<file path="config.mk">
export PLATFORM = ihp-sg13g2
export DESIGN_NAME = tilemap_scheduler
export DESIGN_NICKNAME = d
export VERILOG_FILES = /design/src/rtl/tilemap_scheduler.sv
export SDC_FILE = /design/constraint.sdc
export NUM_CORES = 1
export LEC_CHECK = 0
export BUFFER_PORTS_ARGS = -buffer_cell sg13g2_buf_2
export CAP_MARGIN = 30
export CORE_MARGIN = 17
export CORE_UTILIZATION = 56
export DETAILED_ROUTE_END_ITERATION = 10
export PLACE_DENSITY = 0.81
export SETUP_SLACK_MARGIN = 0.5
export SKIP_LAST_GASP = 1
export SYNTH_ARGS = -nofsm -noshare
export SYNTH_HDL_FRONTEND = slang
export SYNTH_SLANG_ARGS = --single-unit
</file>
<file path="constraint.sdc">
create_clock -name clk -period 1.4 [get_ports clk]
set_input_delay 0.21 -clock clk [delete_from_list [all_inputs] [get_ports clk]]
set_output_delay 0.21 -clock clk [all_outputs]
set_load 0.05 [all_outputs]
</file>
<file path="src/rtl/tilemap_scheduler.sv">
// Tile-map walker: reads a COLS x ROWS map from synchronous RAM and issues one
// drawer request per non-transparent cell, waiting for the drawer to finish each tile.
module tilemap_scheduler #(
  parameter int unsigned COLS       = 20,
  parameter int unsigned ROWS       = 15,
  parameter int unsigned TILE_BYTES = 192,
  parameter int unsigned NUM_TILES  = 21,
  parameter int unsigned SKIP_INDEX = 31,
  parameter int unsigned WATCHDOG   = 4
) (
  input  logic        clk,
  input  logic        reset,
  input  logic        start,
  input  logic [4:0]  map_data,
  input  logic        active,
  output logic [8:0]  map_address,
  output logic [11:0] tile_address,
  output logic [7:0]  x_pos,
  output logic [7:0]  y_pos,
  output logic        draw,
  output logic        busy,
  output logic        frame_done
);

  localparam int unsigned WDW = (WATCHDOG > 2) ? $clog2(WATCHDOG) : 1;

  localparam logic [4:0]     COL_LAST = 5'(COLS - 1);
  localparam logic [4:0]     ROW_LAST = 5'(ROWS - 1);
  localparam logic [4:0]     SKIP     = 5'(SKIP_INDEX);
  localparam logic [4:0]     NUM_T    = 5'(NUM_TILES);
  localparam logic [WDW-1:0] WD_LIMIT = WDW'(WATCHDOG - 2);

  typedef enum logic [2:0] {
    S_IDLE,
    S_FETCH,
    S_LATCH,
    S_ISSUE,
    S_WAIT_ACK,
    S_WAIT_DONE,
    S_NEXT,
    S_DONE
  } state_t;

  state_t         state;
  state_t         state_next;
  logic [4:0]     row;
  logic [4:0]     col;
  logic [WDW-1:0] wdog;
  logic           last_cell;
  logic           wd_expire;
  logic [4:0]     tile_idx;
  logic [16:0]    tile_prod;

  always_comb begin
    last_cell = (row == ROW_LAST) && (col == COL_LAST);
    // The draw cycle and the current cycle both count, so a re-issue lands
    // exactly WATCHDOG cycles after the unanswered draw.
    wd_expire = (wdog == WD_LIMIT);
    tile_idx  = (map_data < NUM_T) ? map_data : '0;
    tile_prod = 17'(tile_idx) * 17'(TILE_BYTES);
  end

  always_ff @(posedge clk) begin
    if (reset) begin
      state <= S_IDLE;
    end else begin
      state <= state_next;
    end
  end

  always_comb begin
    state_next = state;
    draw       = 1'b0;
    busy       = (state != S_IDLE);
    frame_done = 1'b0;
    case (state)
      S_IDLE: begin
        if (start) state_next = S_FETCH;
      end
      S_FETCH: begin
        state_next = S_LATCH;
      end
      S_LATCH: begin
        state_next = (map_data == SKIP) ? S_NEXT : S_ISSUE;
      end
      S_ISSUE: begin
        if (!active) begin
          draw       = 1'b1;
          state_next = S_WAIT_ACK;
        end
      end
      S_WAIT_ACK: begin
        if (active) begin
          state_next = S_WAIT_DONE;
        end else if (wd_expire) begin
          state_next = S_ISSUE;
        end
      end
      S_WAIT_DONE: begin
        if (!active) state_next = S_NEXT;
      end
      S_NEXT: begin
        state_next = last_cell ? S_DONE : S_FETCH;
      end
      S_DONE: begin
        frame_done = 1'b1;
        state_next = S_IDLE;
      end
      default: begin
        state_next = S_IDLE;
      end
    endcase
  end

  always_ff @(posedge clk) begin
    if (reset) begin
      map_address  <= '0;
      tile_address <= '0;
      x_pos        <= '0;
      y_pos        <= '0;
      row          <= '0;
      col          <= '0;
      wdog         <= '0;
    end else begin
      case (state)
        S_IDLE: begin
          if (start) begin
            row         <= '0;
            col         <= '0;
            map_address <= '0;
          end
        end
        S_LATCH: begin
          if (map_data != SKIP) begin
            tile_address <= tile_prod[11:0];
            x_pos        <= 8'({col, 3'b000});
            y_pos        <= 8'({row, 3'b000});
          end
        end
        S_ISSUE: begin
          if (!active) wdog <= '0;
        end
        S_WAIT_ACK: begin
          if (!active) wdog <= wdog + WDW'(1);
        end
        S_NEXT: begin
          if (!last_cell) begin
            if (col == COL_LAST) begin
              col <= '0;
              row <= row + 5'd1;
            end else begin
              col <= col + 5'd1;
            end
            map_address <= map_address + 9'd1;
          end
        end
        default: begin
        end
      endcase
    end
  end

endmodule
</file>
## Word level (Yosys, flattened, before mapping)

Index checks and enable logic that the tools add are counted.

| word-level totals | value |
|---|---|
| register bits after elaboration | 40 |
| input bits | 9 |

| operators by class | value |
|---|---|
| add/subtract/negate cells | 4 |
| multiply operators | 1 |
| magnitude comparators | 1 |
| eq/ne operators | 19 |
| mux-type cells | 25 |
| reductions and logical operators | 10 |

Operators by type and width:

| cell | number |
|---|---|
| $mux 5 | 6 |
| $pmux 3 s8 | 1 |
| $mux 3 | 7 |
| $pmux 5 s2 | 2 |
| $mux 9 | 2 |
| $pmux 9 s2 | 1 |
| $eq 3x3->1 const B | 4 |
| $ne 2x2->1 const B | 6 |
| $add 5x1->5 const B | 2 |
| $eq 5x5->1 const B | 2 |
| $add 9x1->9 const B | 1 |
| $reduce_and 4->1 | 2 |
| $eq 3x2->1 const B | 2 |
| $mul 5x2->6 const B | 1 |
| $reduce_and 3->1 | 2 |
| $eq 5x4->1 const B | 1 |
| $lt 5x5->1 const B | 1 |
| $ne 5x5->1 const B | 1 |
| $mux 2 | 2 |
| $pmux 2 s2 | 1 |
| $reduce_bool 2->1 | 2 |
| $eq 3x1->1 const B | 1 |
| $logic_not 3->1 | 1 |
| $mux 1 | 3 |
| other kinds (6) | 6 |

## Logic depth before layout (Yosys ltp)

| logic depth | value |
|---|---|
| depth after elaboration | 4 |
| mapped depth | 7 |
| mapped depth without buffers | 6 |

## Least setup slack after synthesis

Ideal clock, no wire load.

| timing | value |
|---|---|
| path kind | reg2reg |
| start point | reg state[1] |
| end point | reg wdog[1] |
| data arrival time | 1.116 ns |
| required time | 1.251 ns |
| setup slack | 0.134 ns |
| cell stages (with the launch flop) | 5 |
| period minus slack after synthesis | 1.266 ns |
| cell sequence | dfrbpq_1 buf_1 nand2_1 nor3_1 nor3_1 |

| on the way | value |
|---|---|
| longest elaborated chain between the ends | 3 |
| elaborated cells between the ends (all ways) | 7 |

Ends and longest elaborated chain:

| item | line | text |
|---|---|---|
| from (decl) | 44 | `state_t state;` |
| from (signal assigned) | 67 | `state <= state_next;` |
| $eq 3x3->1 or $eq 3x2->1 (tied branches) | 125 | `case (state)` |
| $ne 2x2->1 (no source line) or $reduce_bool 2->1 (tied branches) | -- |  |
| $reduce_and 3->1 (no source line) | -- |  |
| to (signal assigned) | 144 | `if (!active) wdog <= wdog + WDW'(1);` |
| to (decl) | 48 | `logic [WDW-1:0] wdog;` |

Parallel ways exist; a longest one is shown, timed or not.
A chain may end at the register's enable or synchronous reset.

## Worst setup path in the final report

| timing | value |
|---|---|
| start point | reg state[0] |
| end point | reg map_address[3] |

| on the way | value |
|---|---|
| longest elaborated chain between the ends | 3 |
| elaborated cells between the ends (all ways) | 7 |

Ends and longest elaborated chain:

| item | line | text |
|---|---|---|
| $eq 3x3->1 or $logic_not 3->1 (tied branches) | 125 |  |
| $ne 2x2->1 (no source line) or $reduce_bool 2->1 (tied branches) | -- |  |
| $reduce_and 3->1 (no source line) | -- |  |
| to (signal assigned) | 154 | `map_address <= map_address + 9'd1;` |
| to (decl) | 16 | `output logic [8:0] map_address,` |

Parallel ways exist; a longest one is shown, timed or not.

==> results.toml <==
[status]
outcome = "finished clean"

[detailed_routing]
post_drt_wl_per_cell_um = 27.6
wl_metal3_um = 5090
route.layer.metal2.wl_um = 6450
firstDrtPassIters = 4
average_vias_per_placed_instance = 6.19
drt_iter0_markers = 401
ant_nets = 0
metal4_wirelength_um = 1960
count_of_vias_placed_by_the_detailed_router = 3034
wl_um = 13500
remaining_drc_errors = 0
top_layer_used = "Metal5"

[die]
die_area_sq_mm = 0.0148
chipHeight_um = 122
floorplan.die.width_um = 122
start_util_pct = 59.4
tap_count = 0
core_sq_mm = 0.00726
ioPinCount = 49
placementRows = 22

[clock_network]
cts-htree-levels = 3
cts_root_buf = "sg13g2_buf_4"
cts.path.max_buffers = 2
clock_pin_slew_reported_for_the_worst_setup_and_hold_paths_after_clock_tree_synthesis_ns = 0.06
cts_tree = "done"
clock-sinks = 40
tritoncts.num_buffers = 9
clk_latency_ns = 0.24

[layout]
leading_cell_types_in_the_layout_fill_and_taps_excluded = "sg13g2_buf_1, sg13g2_buf_2, sg13g2_tiehi"
finish.utilization_pct = 90.1
drive_gt1_share_pct = 31.4
area.sequential_sq_mm = 0.00199
multi_input_comb_area_sq_mm = 0.00227
nNetsFinal = 495
diodes = 0
layout-area-overhead-vs-synth_pct = 51.6
postLayoutCellArea_sq_mm = 0.00654
final_common_cell = "sg13g2_buf_1"
layout.filler_cells = 184

[timing]
post-route-min-period_ns = 1.29
finalHoldViolations = 0
max_slew_violation_total_from_the_final_report = 0
worstMarginPinSlew_ns = 0.268
rsz0062_at_grt = "true"
drv_fanout = 0
worst_clock_skew_ns = 0.0169
max_slew_margin_pct = 89.3
setup-violations-final = 0
timing.fmax_mhz = 778
min_period_over_period_pct = 91.8
setup_total_negative_slack_ns = 0

[setup_path]
cp_slowest_stage_delay_ns = 0.22
critical_path_required_ns = 1.51
crit_chain = "nor3_2 -> buf_2 -> a22oi_1 -> buf_2 -> a21oi_2 -> nand4_1 -> mux2_1"
critPathSlowestCell = "sg13g2_dfrbpq_2"
path_common_cell = "sg13g2_buf_2"
timing.critical_path.arrival_ns = 1.39
worst_setup_path_end_kind = "flip-flop"
criticalPathCategory = "flip-flop to flip-flop"
reg2reg_setup_slack_ns = 0.11
peak_fanout_along_the_critical_path = 6
start_kind = "flip-flop"

[power]
power.static_leakage_nw = 112
power.density_cell_area_mw_per_mm2 = 633
ir_drop_uv = 6960

[placement]
placement.cell_area_sq_mm = 0.00504
numPortBuffers = 36
place.detailed.hpwl_um = 6290
finalWeightedCongestion = 0.520

[yosys]
syn-instance-count = 295
synth.distinct_cells = 33
ys_warn_count = 1
seq_area_frac_synth_pct = 45.4
synth_seq_cells = 40
synth.avg_cell_area_sq_um = 14.6
synth.cell_area_sq_mm = 0.00431

[global_route]
groute.usage.overall_pct = 10.7
antenna_found_initial = 0
via_count_of_the_first_global_routing_pass = 2698
global_route.overflow_total = 0
grt_max_degree = 9
global_route_wire_length_before_repair_um = 17300

[hold_path]
hold_path.class = "primary input to flip-flop"

[run]
maxCapViolations = 0
## power by group
part	switching (mW)	internal (mW)
clock	0.295	0.284
combinational	0.954	0.877
sequential	0.0628	1.67
total	1.31	2.83
## through the flow
step	power (mW)	std cells	worst slack (ns)	hold slack, ns
CTS	3.60	452	0.272	0.158
detailed placement	2.57	373	0.168	0.293
finish	4.14	490	0.115	0.204
floorplan	2.44	345	0.301	0.291
global route	4.28	490	0.0400	0.193
global placement	2.56	373	0.170	0.283
## registers in the layout (all words and copies together), names as in the netlist
name          cells
col               5
map_address       9
wdog              2
state             3
y_pos             5
tile_address      6
row               5
x_pos             5
## Yosys cell counts (all sizes together)
master / number / share of area (%)
and2: 8 / 1.7
a21o: 2 / 0.59
nand2b: 12 / 2.5
mux2: 4 / 1.7
buf: 27 / 4.8
nor4: 3 / 1.0
nor3: 14 / 3.3
nand2: 37 / 6.3
xor2: 4 / 1.3
inv: 12 / 1.6
a22oi: 4 / 1.0
nand3: 12 / 2.5
nand4: 6 / 1.5
or3: 1 / 0.29
and4: 2 / 0.67
tiehi: 1 / 0.17
a21oi: 32 / 6.9
tielo: 1 / 0.17
xnor2: 4 / 1.3
a221oi: 11 / 3.7
nor2b: 6 / 1.3
or4: 1 / 0.34
o21ai: 17 / 3.6
nor2: 29 / 4.9
dfrbpq: 40 / 45
nand3b: 5 / 1.5
## timing repair
item | 4_1_cts | 5_1_grt
gates resized for setup | 53 | 47
endpoints found under the setup margin | 43 | 46
setup buffers | 64 | 38
cloned | 0 | 0
hold buffers | 0 | 0
pin swaps | 32 | 37
## critical path, delay by kind of cell, from the launching register on
kind	cells	cell delay [ns]
buffers and inverters	2	0.22
and+or+nand+nor	2	0.31
muxes	1	0.18
AOI/OAI and AO/OA	2	0.22
DFF	1	0.22
## routing by layer
metal / global-route usage [%] / vias up
Metal1: - / 1379
Metal2: 28.4 / 1382
Metal3: 14.7 / 267
Metal4: 1.58 / 6
Metal5: 0 / -
## path summary, 6_finish.rpt
check	from	cells after the start	endpoint
max reg2reg	state[0]$_SDFFE_PP0P_	7	map_address[3]$_SDFFE_PP0P_
max	state[0]$_SDFFE_PP0P_	7	map_address[3]$_SDFFE_PP0P_
min	reset	2	row[1]$_SDFFE_PP0P_
min reg2reg	x_pos[7]$_SDFFE_PP0P_	2	x_pos[7]$_SDFFE_PP0P_
## cell type report
type | instances | area share (%)
repair buffers | 157 | 25.2
multi-input cells | 214 | 34.6
flip-flops and latches | 40 | 30.4
inverters | 12 | 1.39
tie cells | 52 | 5.77
clock buffers | 15 | 2.66
## logic make-up (layout without fill, tap and decap cells)
kind of cell | Yosys count | in the layout | synth area share [%]
AOI/OAI and AO/OA | 66 | 66 | 15.7
xor gates and xnor gates | 8 | 8 | 2.69
buffers and inverters | 39 | 184 | 6.39
DFF | 40 | 40 | 45.4
muxes | 4 | 4 | 1.68
other | 2 | 52 | 0.336
and+or+nand+nor | 136 | 136 | 27.8
(Power assumes the default switching activity.)
